<file path="src/rtl/branch_pkg.sv">
// Shared types for the EX branch resolver: prediction entry, FSM state, PC increment.
// Optional performance counters in the resolver are enabled by defining BRANCH_PERF_CNT_EN.
package branch_pkg;

    // Storage width of a PC inside a prediction entry; resolver PC_W must not exceed it.
    localparam int BR_PC_W = 32;
    localparam int unsigned PC_INCR = 4;

    typedef struct packed {
        logic               pred_take;
        logic [BR_PC_W-1:0] pc;
        logic [BR_PC_W-1:0] target;
    } pred_entry_t;

    typedef enum logic {
        IDLE  = 1'b0,
        FLUSH = 1'b1
    } br_state_e;

endpackage

</file>
<file path="src/rtl/branch_pred_fifo.sv">
// Circular FIFO of outstanding branch predictions; pointers carry one extra wrap bit.
module branch_pred_fifo
    import branch_pkg::*;
#(
    parameter int DEPTH = 4
) (
    input  logic        clk,
    input  logic        reset,
    input  logic        push_i,
    input  logic        pop_i,
    input  logic        clear_i,
    input  pred_entry_t wdata_i,
    output pred_entry_t rdata_o,
    output logic        full_o,
    output logic        empty_o
);

    localparam int AW = $clog2(DEPTH);

    pred_entry_t    mem_q [DEPTH];
    logic [AW:0]    wr_ptr_q;
    logic [AW:0]    rd_ptr_q;
    logic           do_push;
    logic           do_pop;

    assign full_o  = (wr_ptr_q[AW] != rd_ptr_q[AW]) && (wr_ptr_q[AW-1:0] == rd_ptr_q[AW-1:0]);
    assign empty_o = (wr_ptr_q == rd_ptr_q);
    assign rdata_o = mem_q[rd_ptr_q[AW-1:0]];

    // A push into a full FIFO is legal when the head leaves in the same cycle.
    assign do_pop  = pop_i && !empty_o;
    assign do_push = push_i && (!full_o || do_pop);

    always_ff @(posedge clk) begin
        // NOTE: sequential state uses non-blocking assignments so every register sees pre-edge values.
        if (reset || clear_i) begin
            wr_ptr_q <= '0;
            rd_ptr_q <= '0;
        end else begin
            if (do_push) wr_ptr_q <= wr_ptr_q + 1'b1;
            if (do_pop)  rd_ptr_q <= rd_ptr_q + 1'b1;
        end
    end

    // NOTE: storage is not reset; the pointers alone define which entries are valid.
    always_ff @(posedge clk) begin
        if (do_push && !clear_i) mem_q[wr_ptr_q[AW-1:0]] <= wdata_i;
    end

endmodule

</file>
<file path="src/rtl/ex_branch_resolver.sv">
// Resolves queued IF predictions in EX, returns registered predictor feedback, drives flush/redirect.
// Defining BRANCH_PERF_CNT_EN adds saturating branch_count / mispredict_count outputs.
module ex_branch_resolver
    import branch_pkg::*;
#(
    parameter int DEPTH        = 4,
    parameter int FLUSH_CYCLES = 2,
    parameter int PC_W         = BR_PC_W
) (
    input  logic            clk,
    input  logic            reset,
    input  logic            if_push,
    input  logic            if_pred_take,
    input  logic [PC_W-1:0] if_pc,
    input  logic [PC_W-1:0] if_target,
    output logic            queue_full,
    input  logic            ex_valid,
    input  logic            ex_branch,
    input  logic            ex_unconditional_jmp,
    input  logic            ex_zero,
    input  logic [PC_W-1:0] ex_target,
    output logic            pc_jmp_feedback,
    output logic            pc_jmp_take,
    output logic [PC_W-1:0] pc_stash_base,
    output logic [PC_W-1:0] pc_jmp,
    output logic            flush,
    output logic            redirect_valid,
    output logic [PC_W-1:0] redirect_pc,
    output logic            err
`ifdef BRANCH_PERF_CNT_EN
    ,
    output logic [31:0]     branch_count,
    output logic [31:0]     mispredict_count
`endif
);

    localparam int CW = (FLUSH_CYCLES > 1) ? $clog2(FLUSH_CYCLES) : 1;

    br_state_e       state_q;
    logic [CW-1:0]   flush_cnt_q;
    logic            flush_q;
    logic            fb_valid_q;
    logic            fb_take_q;
    logic [PC_W-1:0] fb_base_q;
    logic [PC_W-1:0] fb_jmp_q;
    logic            redirect_valid_q;
    logic [PC_W-1:0] redirect_pc_q;
    logic            err_q;

    pred_entry_t     head;
    pred_entry_t     wentry;
    logic            fifo_full;
    logic            fifo_empty;

    logic            idle;
    logic            resolve;
    logic            actual_take;
    logic [PC_W-1:0] head_pc;
    logic [PC_W-1:0] head_tgt;
    logic [PC_W-1:0] actual_pc;
    logic            mispredict;
    logic            push_req;
    logic            push_drop;
    logic            empty_resolve;

    assign idle        = (state_q == IDLE);
    assign resolve     = idle && ex_valid && !fifo_empty;
    assign actual_take = ex_unconditional_jmp | (ex_branch & ex_zero);
    assign head_pc     = head.pc[PC_W-1:0];
    assign head_tgt    = head.target[PC_W-1:0];
    assign actual_pc   = actual_take ? ex_target : head_pc + PC_W'(PC_INCR);
    assign mispredict  = resolve &&
                         ((actual_take != head.pred_take) || (actual_take && (ex_target != head_tgt)));

    // A push alongside a mispredict belongs to the wrong path and is dropped with the flush.
    assign push_req      = idle && if_push && !mispredict;
    assign push_drop     = idle && if_push && fifo_full && !resolve;
    assign empty_resolve = idle && ex_valid && fifo_empty;

    assign wentry.pred_take = if_pred_take;
    assign wentry.pc        = BR_PC_W'(if_pc);
    assign wentry.target    = BR_PC_W'(if_target);

    branch_pred_fifo #(
        .DEPTH (DEPTH)
    ) u_fifo (
        .clk     (clk),
        .reset   (reset),
        .push_i  (push_req),
        .pop_i   (resolve),
        .clear_i (mispredict),
        .wdata_i (wentry),
        .rdata_o (head),
        .full_o  (fifo_full),
        .empty_o (fifo_empty)
    );

    always_ff @(posedge clk) begin
        if (reset) begin
            state_q          <= IDLE;
            flush_cnt_q      <= '0;
            flush_q          <= 1'b0;
            fb_valid_q       <= 1'b0;
            fb_take_q        <= 1'b0;
            fb_base_q        <= '0;
            fb_jmp_q         <= '0;
            redirect_valid_q <= 1'b0;
            redirect_pc_q    <= '0;
            err_q            <= 1'b0;
        end else begin
            fb_valid_q       <= resolve;
            redirect_valid_q <= mispredict;
            if (resolve) begin
                fb_take_q <= actual_take;
                fb_base_q <= head_pc;
                fb_jmp_q  <= actual_pc;
            end
            if (mispredict) redirect_pc_q <= actual_pc;
            if (push_drop || empty_resolve) err_q <= 1'b1;

            case (state_q)
                IDLE: begin
                    if (mispredict) begin
                        state_q     <= FLUSH;
                        flush_q     <= 1'b1;
                        flush_cnt_q <= CW'(FLUSH_CYCLES - 1);
                    end
                end
                FLUSH: begin
                    if (flush_cnt_q == '0) begin
                        state_q <= IDLE;
                        flush_q <= 1'b0;
                    end else begin
                        flush_cnt_q <= flush_cnt_q - 1'b1;
                    end
                end
                default: state_q <= IDLE;
            endcase
        end
    end

    assign queue_full      = fifo_full;
    assign pc_jmp_feedback = fb_valid_q;
    assign pc_jmp_take     = fb_take_q;
    assign pc_stash_base   = fb_base_q;
    assign pc_jmp          = fb_jmp_q;
    assign flush           = flush_q;
    assign redirect_valid  = redirect_valid_q;
    assign redirect_pc     = redirect_pc_q;
    assign err             = err_q;

`ifdef BRANCH_PERF_CNT_EN
    logic [31:0] branch_count_q;
    logic [31:0] mispredict_count_q;

    always_ff @(posedge clk) begin
        if (reset) begin
            branch_count_q     <= '0;
            mispredict_count_q <= '0;
        end else begin
            if (resolve && (branch_count_q != '1))        branch_count_q     <= branch_count_q + 1'b1;
            if (mispredict && (mispredict_count_q != '1)) mispredict_count_q <= mispredict_count_q + 1'b1;
        end
    end

    assign branch_count     = branch_count_q;
    assign mispredict_count = mispredict_count_q;
`endif

endmodule

</file>
<file path="config.mk">
export PLATFORM = asap7
export DESIGN_NAME = ex_branch_resolver
export DESIGN_NICKNAME = d
export VERILOG_FILES = /design/src/rtl/branch_pkg.sv /design/src/rtl/branch_pred_fifo.sv /design/src/rtl/ex_branch_resolver.sv
export SDC_FILE = /design/constraint.sdc
export NUM_CORES = 1
export LEC_CHECK = 0
export BUFFER_PORTS_ARGS = -buffer_cell BUFx3_ASAP7_75t_R
export CAP_MARGIN = 10
export CELL_PAD_IN_SITES_DETAIL_PLACEMENT = 1
export CELL_PAD_IN_SITES_GLOBAL_PLACEMENT = 1
export CORE_MARGIN = 0.75
export CORE_UTILIZATION = 35
export CORNER = WC
export DETAILED_ROUTE_END_ITERATION = 16
export PLACE_DENSITY_LB_ADDON = 0.25
export SLEW_MARGIN = 10
export SYNTH_ARGS = -nofsm -noshare
export SYNTH_HDL_FRONTEND = slang
export SYNTH_SLANG_ARGS = --single-unit
</file>
<file path="constraint.sdc">
# times in ps, capacitances in fF
create_clock -name clk -period 1090 [get_ports clk]
set_input_delay 0 -clock clk [delete_from_list [all_inputs] [get_ports clk]]
set_output_delay 0 -clock clk [all_outputs]
set_load 2 [all_outputs]
</file>
# After elaboration in Yosys (flattened, before gate mapping)
# Memories as Yosys holds them, arrays and structs flattened. A register that Yosys moved wholly into a read port is not among the register bits.
# Index checks and enable logic that the tools add are counted.
dict set report totals {
  reg_bits 109
  wordCells 62
  mem_count 1
  mem_bits_rw 260
  output_inout_bits 102
  inputBits 104
}
dict set report classes {
  muxes 13
  n_eq_ne 7
  addsub 4
  n_reduce_logical 22
  bitwise 3
}
# memory words width rd rd_ports_with_merged_regs wr line_no
set mem_list {}
lappend mem_list {u_fifo.mem_q 4 65 1 1 1 branch_pred_fifo.sv:20} ;# pred_entry_t mem_q [DEPTH];
# cell n
set op_table {}
lappend op_table {{32-bit by 3-bit adder with 32-bit output (second input constant)} 1}
lappend op_table {{32-bit two-way mux} 1}
lappend op_table {{32-bit inequality test} 1}
lappend op_table {{1-bit logical AND} 13}
lappend op_table {{1-bit two-way mux} 7}
lappend op_table {{3-bit by 1-bit adder with 3-bit output (second input constant)} 2}
lappend op_table {{1-bit case mux with 2 select lines} 3}
lappend op_table {{1-bit logical NOT} 4}
lappend op_table {{1-bit logical OR} 4}
lappend op_table {{2-bit two-way mux} 2}
lappend op_table {{3-bit equality test} 1}
lappend op_table {{2-bit equality test} 1}
lappend op_table {{1-bit inequality test} 2}
lappend op_table {{2-bit by 1-bit inequality test with 1-bit output (second input constant)} 1}
lappend op_table {{2-bit inequality test (second input constant)} 1}
lappend op_table {{2-bit AND reduction} 1}
lappend op_table {{1-bit AND} 1}
lappend op_table {{1-bit NOT} 1}
lappend op_table {{1-bit OR} 1}
lappend op_table {{1-bit subtractor (second input constant)} 1}

# Depth between registers and ports, before layout
# Gate-level depths: netlist (run 1).
dict set report logic_depth {
  ltp_word 11
  depth_mapped 15
  ltp_nobuf 9
}

# Cells and area by module
# From an unflattened synthesis (run 1), not the netlist that was laid out.
dict set report unflattened {
  cells_unflattened 2327
  area_unflattened_um2 273.565
}
# mod seq_area_each_um2 n_inst area_each_um2 cells_each
set by_module_without_submodules {}
lappend by_module_without_submodules {branch_pred_fifo 78.149 1 183.621 1550}
lappend by_module_without_submodules {ex_branch_resolver 30.035 1 89.944 777}

# Worst setup path before layout (run 1)
# No wires, ideal clock.
dict set report synth_path {
  path_kind {register -> register}
  startpoint {register with a tool-made name}
  endpoint {register fb_jmp_q[27] (netlist: pc_jmp[27])}
  setup_slack_ps 438.1
  path_stages_with_launch 14
  setup_time_ps 27.3
  t_required_ps 1062.7
  n_path_buf 5
  period_less_slack_ps 651.9
  arrival_ps 624.6
  path_cell_list {DFFHQNx1 -> BUFx2 -> BUFx2 -> BUFx2 -> BUFx2 -> AO211x2 -> AOI22x1 -> AND3x1 -> AND4x2 -> OR2x2 -> AND3x1 -> AO21x1 -> OA211x2 -> BUFx3}
}
# element line_no
set synth_lines {}
lappend synth_lines {{end signal: assignment} ex_branch_resolver.sv:116} ;# fb_jmp_q <= actual_pc;
lappend synth_lines {{end: declaration} ex_branch_resolver.sv:45} ;# logic [PC_W-1:0] fb_jmp_q;

==> metrics, run 1 <==
status=finished, final reports clean; post-DP HPWL=5140 um; Place WS=184 ps; total gr overflow=0; hold violation total from the final report=0; post-route ant nets=0; die height=a little under 30 um; Initial DRC Count=374; post-synth top area cell=DFFHQNx1; post-route clock period utilization=around 87%; pin count of the biggest net entering global routing=93; CTS buffer count=23; Tot GR Track Use=10.5%; Nets=2791; final setup fails=0; Synth Instances=2212; clock buffer depth=3; root buffer cell=BUFx8; Tightest Pin Transition=260 ps; Detailed Route WL=7790 um; syn_area_per_cell=0.125 sq um; Core Region=roughly 780 sq um; Synth Register Bits=371; setup repair after global routing missed its margin=false; Worst-path clk slew=26 ps; share of cells above drive strength 1=47.0%; Rel. slew slack=18.7%; Routed M3 length=3720 um; CTS Sinks=371; post-route minimum period=~950 ps; Worst EP required=~1200 ps; Final Skew=14.7 ps; Post-Place Cells=2470; share of Yosys cell area claimed by the top area cell type=39.1%; Die X=between 20 and 30 um; via/cell ratio=7.23; Leakage=roughly 4100 nW; # rows=103; final worst-path setup slack=142 ps; htree depth=1; first-pass GRT wire length=11500 um; MaxCap Viol Count=0; Setup CP Type=reg -> reg; port buffer count=205; Yosys warning total=1; Max Freq=about 1100 MHz; routed length on M2=3360 um; Hold WS=between 4 and 5 ps; final setup TNS=0 ps; 1st-pass router iterations=4; worst skew pair latency=136 ps; crit path DAT=1071 ps; crit end category=register; Total Power Consumption=1.75 mW; Syn Nets=2316; final instance count without filler cells=2961; largest fanout on the critical path=33; PD cells=5370 mW/mm^2; vias in the first global route=between 20000 and 25000; Final Slew Violations=0; Layout Area Growth over Synthesis=17.9%; DRC errors left=0; gpl congestion=0.572; Worst VDD drop=2040 uV; vias post-DR=21400; CTS tree=done; diodes inserted=0; I/O Pins=206; post-synth cell types=42; setup bufs post-CTS=0; Netlist Area Pre-Place=about 280 sq um; Synth area leaders=DFFHQNx1 (39%), AND3x1 (6.9%), OA211x2 (6.8%), NAND2x1 (6.6%), AO21x2 (5.2%); Seq/Total Area, Yosys=roughly two fifths; Avg WL per Cell=2.63 um; worst hold path type=in -> reg; Initial Util=35.4%; Die ar.=876 sq um; Startpoint Class=register; wire length on M4=around 550 um
==> power by group <==
group          switching (mW)  total (mW)  internal [mW]
sequential             0.0778       0.674          0.595
clock                   0.118       0.248          0.129
combinational           0.387       0.827          0.436
total                   0.584        1.75           1.16
==> cells in the mapped netlist <==
| master | n |
|---|---|
| XOR2x2 | 18 |
| AO21x2 | 142 |
| AO31x2 | 1 |
| OA211x2 | 160 |
| BUFx4f | 8 |
| DFFHQNx1 | 371 |
| BUFx2 | 165 |
| AO22x2 | 10 |
| AOI22x1 | 5 |
| AND5x1 | 6 |
| XNOR2x1 | 2 |
| AO21x1 | 154 |
| BUFx3 | 37 |
| OA222x2 | 3 |
| INVx4 | 1 |
| NOR2x1 | 41 |
| AND3x1 | 217 |
| BUFx12f | 8 |
| AND4x1 | 8 |
| NAND2x1 | 207 |
| OA21x2 | 29 |
| BUFx6f | 31 |
| XNOR2x2 | 20 |
| AO22x1 | 6 |
| OAI21x1 | 9 |
| AND2x4 | 1 |
| AOI221x1 | 1 |
| AO211x2 | 13 |
| AND2x2 | 55 |
| AND4x2 | 1 |
| OA22x2 | 2 |
| NAND3x1 | 6 |
| OR3x1 | 17 |
| OR2x2 | 60 |
| OAI22x1 | 66 |
| OA33x2 | 2 |
| AND5x2 | 2 |
| AOI211x1 | 1 |
| AND3x4 | 1 |
| INVx1 | 313 |
| AND3x2 | 2 |
| AOI21x1 | 10 |
==> routing by layer <==
layer / up-vias / GRT usage [%] / share of wire (%)
M1: 8215 / - / -
M2: 12100 / 26.1 / 43
M3: 978 / 21.6 / 48
M4: 140 / 1.66 / 7.1
M5: 0 / 1.48 / 1.9
M6: 0 / 0 / 0
M7: - / 0 / 0
==> flip-flops by register name (all words and copies together), names as in the netlist, named ones only <==
name             cells
state_q              1
u_fifo.wr_ptr_q      3
err                  1
redirect_valid       1
flush                1
pc_jmp_feedback      1
redirect_pc         32
u_fifo.rd_ptr_q      3
u_fifo.mem_q       260
pc_jmp_take          1
flush_cnt_q          1
pc_stash_base       32
pc_jmp              32
==> worst max-delay path: stages (launching register included) <==
cell,delay (ps)
DFFHQNx3,162
BUFx5,102
NAND2x1,23
OA211x2,62
OR3x1,51
AOI22x1,33
AND5x1,61
AND4x1,54
AO21x2,85
AND3x4,111
BUFx3,83
OAI22x1,28
BUFx2,39
==> cell families after synthesis <==
family | share of synthesized area (%)
AOI/OAI and AO/OA | 25.0
DFF | 39.1
and+or+nand+nor | 20.3
xor gates and xnor gates | 2.33
buffers and inverters | 13.2
==> final timing paths <==
| path | from | endpoint | slack (ps) | cells after the start |
|---|---|---|---|---|
| max | register | u_fifo.mem_q[1][46] | 142 | 12 |
| min | ex_valid | err | 5 | 7 |
| max reg2reg | register | u_fifo.mem_q[1][46] | 142 | 12 |
| min reg2reg | u_fifo.mem_q[0][64] | u_fifo.mem_q[0][64] | 97 | 2 |
==> what timing repair did <==
action	CTS	global route
hold buffers	449	1
resized for setup	0	0
setup endpoints to repair	0	0
endpoints found under the hold margin	339	1
==> through the flow <==
stage | utilization [%] | area (sq um)
floorplan | - | 276
global placement | 36.3 | 284
detailed placement | 36.3 | 284
CTS | 41.7 | 326
global route | 41.7 | 326
finish | 41.7 | 326
==> placed cells by master, fill, tap and decap left out, types with 8 or more instances in the layout <==
cell      synthesis  final
XOR2x2           18     18
OA21x2           29     29
DFFHQNx1        371    368
OAI21x1           9      9
AO211x2          13     13
BUFx2           165    466
NAND2x1         207    207
AO21x1          154    152
BUFx3            37    215
OR3x1            17     17
XNOR2x2          20     20
BUFx16f           0     20
AOI21x1          10     10
AND2x2           55     55
OR2x2            60     60
OA211x2         160    160
AND4x1            8      8
AO22x2           10     10
AO21x2          142    144
BUFx5             0     13
OAI22x1          66     66
NOR2x1           41     41
AND3x1          217    217
INVx1           313    310
==> cell type report <==
| type | instances | area [sq um] |
|---|---|---|
| tap | 258 | 7.52 |
| fill | 5062 | 455 |
| clock inverter | 7 | 0.919 |
| timing repair buffer | 699 | 55.2 |
| clock buffer | 34 | 8.49 |
| multi-input combinational | 1278 | 132 |
| inverter | 314 | 13.9 |
| sequential | 371 | 108 |
(Power assumes the default switching activity.)
==> run 2: changes to the inputs <==
--- a/config.mk
+++ b/config.mk
@@ -5,6 +5,7 @@
 export SDC_FILE = /design/constraint.sdc
 export NUM_CORES = 1
 export LEC_CHECK = 0
+export ABC_AREA = 1
 export BUFFER_PORTS_ARGS = -buffer_cell BUFx3_ASAP7_75t_R
 export CAP_MARGIN = 10
 export CELL_PAD_IN_SITES_DETAIL_PLACEMENT = 1
@@ -13,7 +14,7 @@
 export CORE_UTILIZATION = 35
 export CORNER = WC
 export DETAILED_ROUTE_END_ITERATION = 16
-export PLACE_DENSITY_LB_ADDON = 0.25
+export PLACE_DENSITY = 0.7
 export SLEW_MARGIN = 10
 export SYNTH_ARGS = -nofsm -noshare
 export SYNTH_HDL_FRONTEND = slang
==> run 2 against run 1 <==
- clock-buffer cell count grew 3
- hold slack gained 4.1 ps
- via count grew 20%
- clock skew grew 1.7 ps
- setup slack lost 15 ps
- critical endpoint is now u_fifo.mem_q[3][52]
==> metrics, run 2 <==
status=finished, final reports clean (unchanged); Buf+Inv Stages, Crit Path=6 (was 3); Tightest Pin Transition=287 ps (was 260 ps); final worst-path setup slack=127 ps (was 142 ps); post-route clock period utilization=88.3% (was 87.0%); Startpoint Class=register (unchanged); Synth area leaders=DFFHQNx1 (31%), NAND3x1 (13%), OAI21x1 (13%), NAND2x1 (10%), INVx1 (5.8%) (was DFFHQNx1 (39%), AND3x1 (6.9%), OA211x2 (6.8%), NAND2x1 (6.6%), AO21x2 (5.2%)); port buffer count=205 (unchanged); Post-Place Cells=3103 (was 2470); internal power=1.10 mW (was 1.16 mW); share of Yosys cell area claimed by the top area cell type=31.2% (was 39.1%); Yosys warning total=1 (unchanged); Detailed Route WL=9380 um (was 7790 um); Netlist Area Pre-Place=347 sq um (was 276 sq um); crit path DAT=1075 ps (was 1071 ps); root buffer cell=BUFx8 (unchanged); Layout Area Growth over Synthesis=15.5% (was 17.9%); CTS Hold Bufs=475 (was 449); 1st-pass router iterations=4 (unchanged); die height=33.0 um (was 29.6 um); post-synth top area cell=DFFHQNx1 (unchanged); final instance count without filler cells=3622 (was 2961); worst skew pair latency=140 ps (was 136 ps); Place WS=188 ps (was 184 ps); CP max stage cell=DFFHQNx3 (unchanged); Max Freq=1040 MHz (was 1050 MHz); crit-path cells=BUFx5 > NOR2x1 > INVx1 > AOI21x1 > OAI21x1 > NAND2x1 > NOR2x1 > NAND2x1 > NOR3x1 > NAND3x1 > AOI21x1 > BUFx6f > BUFx3 > NAND3x1 > BUFx2 > NAND2x1 > BUFx2 (was BUFx5 > NAND2x1 > OA211x2 > OR3x1 > AOI22x1 > AND5x1 > AND4x1 > AO21x2 > AND3x4 > BUFx3 > OAI22x1 > BUFx2); hold_sp=ex_target[25] (was ex_valid); Synth async-reset ratio=0% (unchanged); Die ar.=0.00109 sq mm (was 876 sq um); Commonest cells post-synth=INVx1 (462), NAND2x1 (416), OAI21x1 (385) (was DFFHQNx1 (371), INVx1 (313), AND3x1 (217)); vias post-DR=25800 (was 21400); Initial Util=35.2% (was 35.4%); Nets=3417 (was 2791); via/cell ratio=7.11 (was 7.23); first-pass GRT wire length=14000 um (was 11500 um); Final Skew=16.4 ps (was 14.7 ps); simple-gate share of the synthesized area=30.4% (was 20.3%); Flop pwr share=31.0% (was 38.5%); Worst path max stage delay=150 ps (was 162 ps); Tot GR Track Use=10.3% (was 10.5%); sw frac=44.4% (was 33.4%); Synth Instances=2827 (was 2212); share of cells above drive strength 1=28.6% (was 47.0%); Rel. slew slack=10.2% (was 18.7%); NetSw=0.882 mW (was 0.584 mW); Synth Register Bits=371 (unchanged); CTS buffer count=24 (was 23); CTS Sinks=371 (unchanged); cell family with most CP delay=buffers and inverters (was simple AND/OR/NAND/NOR gates); Initial DRC Count=286 (was 374); clock buffer depth=3 (unchanged); I/O Pins=206 (unchanged); worst hold path type=in -> reg (unchanged); Worst EP required=1202 ps (was 1213 ps); most used cell, CP=NAND2x1; setup repair after global routing missed its margin=false (unchanged); setup bufs post-CTS=0 (unchanged); Seq/Total Area, Yosys=31.2% (was 39.1%); post-route ant nets=0 (unchanged); post-synthesis adder-cell area fraction=0% (unchanged); PD cells=4950 mW/mm^2 (was 5370 mW/mm^2); max reg flops=260 (unchanged); leading cell type in the layout, fill and taps excluded=BUFx2 (unchanged); hold violation total from the final report=0 (unchanged); Leakage=4480 nW (was 4120 nW); # rows=116 (was 103); Core Region=984 sq um (was 781 sq um); Worst-path clk slew=24 ps (was 26 ps); Setup CP Type=reg -> reg (unchanged); largest fanout on the critical path=62 (was 33); Avg WL per Cell=2.59 um (was 2.63 um); pin count of the biggest net entering global routing=73 (was 93); post-synthesis xor/xnor area fraction=0.975% (was 2.33%); final setup TNS=0 ps (unchanged); Final Slew Violations=0 (unchanged); post-synthesis compound-gate area fraction=24.8% (was 25.0%); Die X=33.0 um (was 29.6 um); most frequent cells in the layout=BUFx2 (495), INVx1 (455), NAND2x1 (416) (was BUFx2 (466), DFFHQNx1 (368), INVx1 (310)); DRC errors left=0 (unchanged); gpl congestion=0.566 (was 0.572); htree depth=1 (unchanged); post-route minimum period=963 ps (was 948 ps); total gr overflow=0 (unchanged); final setup fails=0 (unchanged); Clock power frac=13.6% (was 14.2%); syn_area_per_cell=0.123 sq um (was 0.125 sq um); CTS tree=done (unchanged); most frequent cell after synthesis=INVx1 (was DFFHQNx1); vias in the first global route=24700 (was 20100); post-synth cell types=37 (was 42); diodes inserted=0 (unchanged); post_cts resized=0 (unchanged); crit end category=register (unchanged); Comb pwr share=55.5% (was 47.3%); Worst VDD drop=2280 uV (was 2040 uV); post-DP HPWL=6340 um (was 5140 um); largest family of logic cells by synthesized area=simple AND/OR/NAND/NOR gates (was compound AO/OA/AOI/OAI gates); Syn Nets=2931 (was 2316); ys flop type=DFFHQNx1 (unchanged); MaxCap Viol Count=0 (unchanged)
==> run 2: worst paths after layout <==
path                                       endpoint  slack (ps)  depth (start not counted)
worst max-delay path            u_fifo.mem_q[3][52]         127                         17
worst min-delay path                     pc_jmp[25]           9                          6
worst max register to register  u_fifo.mem_q[3][52]         127                         17
worst min register to register       redirect_pc[6]          79                          1
==> run 2: power groups by stage <==
| stage | Clock, mW | Sequential (mW) | Combinational, mW |
|---|---|---|---|
| after detailed placement | 0 | 0.627 | 1.05 |
| after global routing | 0.281 | 0.621 | 1.15 |
| after CTS | 0.271 | 0.615 | 1.10 |
| after global placement | 0 | 0.625 | 1.04 |
| after floorplan | 0 | 0.613 | 0.909 |
| final | 0.269 | 0.615 | 1.10 |
==> run 2: cell families (layout without fill, tap and decap cells) <==
group	after synthesis	count (layout)
xor gates and xnor gates	21	21
DFF	371	371
buffers and inverters	736	1240
AOI/OAI and AO/OA	753	753
and+or+nand+nor	946	946
==> run 2: area by class of cell <==
| class | instances | area [sq um] |
|---|---|---|
| inverters | 466 | 20.8 |
| fillers | 6125 | 584 |
| clock buffers | 37 | 9.61 |
| flip-flops and latches | 371 | 108 |
| repair buffers | 730 | 57.8 |
| multi-input cells | 1720 | 195 |
| clock inverters | 7 | 0.904 |
| well taps | 291 | 8.49 |
==> run 2: layer usage <==
metal | wire length (um) | GRT usage [%] | share of wire, %
M4 | 687 | 1.53 | 7.3
M7 | 0 | 0 | 0
M6 | 0 | 0 | 0
M5 | 163 | 1.29 | 1.7
M3 | 4610 | 21.5 | 49
M2 | 3920 | 25.3 | 42
==> run 2: metrics by stage <==
step	util (%)	power, mW	hold slack [ps]	cell area, sq um
final	40.7	1.99	8.84	401
after detailed placement	36.1	1.68	49.8	356
after CTS	40.7	1.99	0.0674	401
after floorplan	-	1.52	17.5	347
after global routing	40.7	2.06	0.843	401
after global placement	36.1	1.66	48.3	356
==> run 2: tightest hold or removal path, stage by stage <==
cell and delay [ps]:
BUFx2 23, BUFx3 28, INVx1 32, NOR2x1 38, AOI21x1 27, AOI21x1 17
==> run 3: changes to the inputs <==
--- a/config.mk
+++ b/config.mk
@@ -14,7 +14,7 @@
 export CORE_UTILIZATION = 35
 export CORNER = WC
 export DETAILED_ROUTE_END_ITERATION = 16
-export PLACE_DENSITY = 0.7
+export PLACE_DENSITY = 0.67
 export SLEW_MARGIN = 10
 export SYNTH_ARGS = -nofsm -noshare
 export SYNTH_HDL_FRONTEND = slang
==> constraint.sdc (replaced) <==
# times in ps, capacitances in fF
create_clock -name clk -period 1220 [get_ports clk]
set_input_delay 0 -clock clk [delete_from_list [all_inputs] [get_ports clk]]
set_output_delay 0 -clock clk [all_outputs]
set_load 2 [all_outputs]
==> run 3 against run 2 <==
- flip-flop and latch count unchanged
- non-clock buffer count down 2
- clock power down 16%
- sequential share of layout area about the same
- first-iteration DRC count up 19%
- critical path depth up 1
- hold slack worse by 0.98 ps
- routed wire length up 1.1%
- sequential power down 11%
- total power down 11%
- clock skew down 1.1 ps
- setup slack better by 55 ps
- largest cell class unchanged
==> metrics, run 3 (synthesis gave the netlist of run 2 again) <==
status=finished, final reports clean (unchanged); Tot GR Track Use=10.4% (was 10.3%); Sequential Area=108 sq um (unchanged); crit-path cells=BUFx6f > BUFx24 > BUFx16f > OAI21x1 > AOI21x1 > OAI21x1 > NAND2x1 > NAND2x1 > NOR2x1 > NAND2x1 > NOR2x1 > NAND2x1 > OAI21x1 > NAND2x2 > BUFx5 > OAI21x1 > NAND2x1 > BUFx2 (was BUFx5 > NOR2x1 > INVx1 > AOI21x1 > OAI21x1 > NAND2x1 > NOR2x1 > NAND2x1 > NOR3x1 > NAND3x1 > AOI21x1 > BUFx6f > BUFx3 > NAND3x1 > BUFx2 > NAND2x1 > BUFx2); Final Slew Violations=0 (unchanged); Worst path max stage delay=177 ps (was 150 ps); diodes inserted=0 (unchanged); Initial Util=35.2% (unchanged); Tightest Pin Transition=275 ps (was 287 ps); crit end category=register (unchanged); CP max stage cell=DFFHQNx3 (unchanged); CTS Sinks=371 (unchanged); most frequent cells in the layout=BUFx2 (486), INVx1 (455), NAND2x1 (416) (was BUFx2 (495), INVx1 (455), NAND2x1 (416)); largest fanout on the critical path=34 (was 62); Initial DRC Count=340 (was 286); Max Freq=963 MHz (was 1040 MHz); vias in the first global route=24600 (was 24700); DRC errors left=0 (unchanged); first-pass GRT wire length=14100 um (was 14000 um); I/O Pins=206 (unchanged); CTS Hold Bufs=463 (was 475); post-route ant nets=0 (unchanged); # rows=116 (unchanged); Worst EP required=1329 ps (was 1202 ps); Nets=3414 (was 3417); Die X=33.0 um (unchanged); share of cells above drive strength 1=28.5% (was 28.6%); total gr overflow=0 (unchanged); port buffer count=205 (unchanged); worst skew pair latency=137 ps (was 140 ps); final setup fails=0 (unchanged); Final Cell Area=401 sq um (about the same); Total Power Consumption=1.76 mW (was 1.99 mW); worst hold path type=in -> reg (unchanged); Filler cells=6197 (was 6125); CTS tree=done (unchanged); PD cells=4400 mW/mm^2 (was 4950 mW/mm^2); die height=33.0 um (unchanged); CTS buffer count=23 (was 24); post-DP HPWL=6420 um (was 6340 um); crit path DAT=1147 ps (was 1075 ps); Place WS=214 ps (was 188 ps); Die ar.=0.00109 sq mm (unchanged); final setup TNS=0 ps (unchanged); Startpoint Class=register (unchanged); post_cts resized=0 (unchanged); Rel. slew slack=13.9% (was 10.2%); 1st-pass router iterations=4 (unchanged); Worst VDD drop=1680 uV (was 2280 uV); Worst-path clk slew=25 ps (was 24 ps); Avg WL per Cell=2.62 um (was 2.59 um); vias post-DR=25600 (was 25800); Setup CP Type=reg -> reg (unchanged); final worst-path setup slack=182 ps (was 127 ps); gpl congestion=0.581 (was 0.566); most used cell, CP=NAND2x1 (unchanged); leading cell type in the layout, fill and taps excluded=BUFx2 (unchanged); max reg flops=260 (unchanged); multi-input logic area=195 sq um (unchanged); Final Skew=15.3 ps (was 16.4 ps); final instance count without filler cells=3616 (was 3622); setup repair after global routing missed its margin=false (unchanged); post-route clock period utilization=85.1% (was 88.3%); Layout Area Growth over Synthesis=15.5% (about the same); via/cell ratio=7.09 (was 7.11); Hold WS=7.86 ps (was 8.84 ps); Cell Area, Placed=356 sq um (about the same); pin count of the biggest net entering global routing=71 (was 73); Detailed Route WL=9480 um (was 9380 um); Post-Place Cells=3109 (was 3103); utilization after layout=40.7% (about the same); htree depth=1 (unchanged); hold violation total from the final report=0 (unchanged); setup bufs post-CTS=0 (unchanged); Leakage=4490 nW (was 4480 nW); post-route minimum period=1038 ps (was 963 ps); clock buffer depth=3 (unchanged); MaxCap Viol Count=0 (unchanged); root buffer cell=BUFx8 (unchanged); Core Region=984 sq um (unchanged)
## run 3: cell types whose count changed in the layout (fill, tap and decap cells not counted)
cell / delta
BUFx10: -1
BUFx12f: +1
BUFx2: -9
BUFx24: +1
BUFx3: +1
BUFx4f: +3
BUFx5: +2
BUFx6f: -1
CKINVDCx9p33: -1
INVx3: -1
INVx5: -2
INVx6: +1
## run 3: path summary, 6_finish.rpt
check             startpoint                   to  slack (ps)  cells after the start
max                 register  u_fifo.mem_q[0][63]         182                     18
min reg2reg  redirect_pc[10]      redirect_pc[10]          79                      1
min                    reset                  err           8                      5
max reg2reg         register  u_fifo.mem_q[0][63]         182                     18
## run 3: layer usage
layer  track usage [%]  share of wire (%)  wire [um]
M3                22.0                 50       4730
M7                   0                  0          0
M5                1.46                2.0        188
M6                   0                  0          0
M2                24.9                 41       3920
M4                1.56                6.7        635
## run 3: area by class of cell
type	instances	share of cell area (%)
multi-input cells	1720	48.7
inverters	466	5.19
clock buffers	36	2.26
clock inverters	4	0.0801
repair buffers	728	14.7
well taps	291	2.12
flip-flops and latches	371	27.0
## run 3: power by group
part | switching [mW] | leakage [nW] | internal, mW
sequential | 0.0559 | 1040 | 0.491
combinational | 0.623 | 3260 | 0.363
clock | 0.104 | 196 | 0.121
total | 0.783 | 4490 | 0.975
## run 3: worst max-delay path: cells and delay by family (launching register included)
kind            cells  cell delay, ps
flops               1             177
buf+inv             5             317
simple gates        8             320
compound gates      5             150
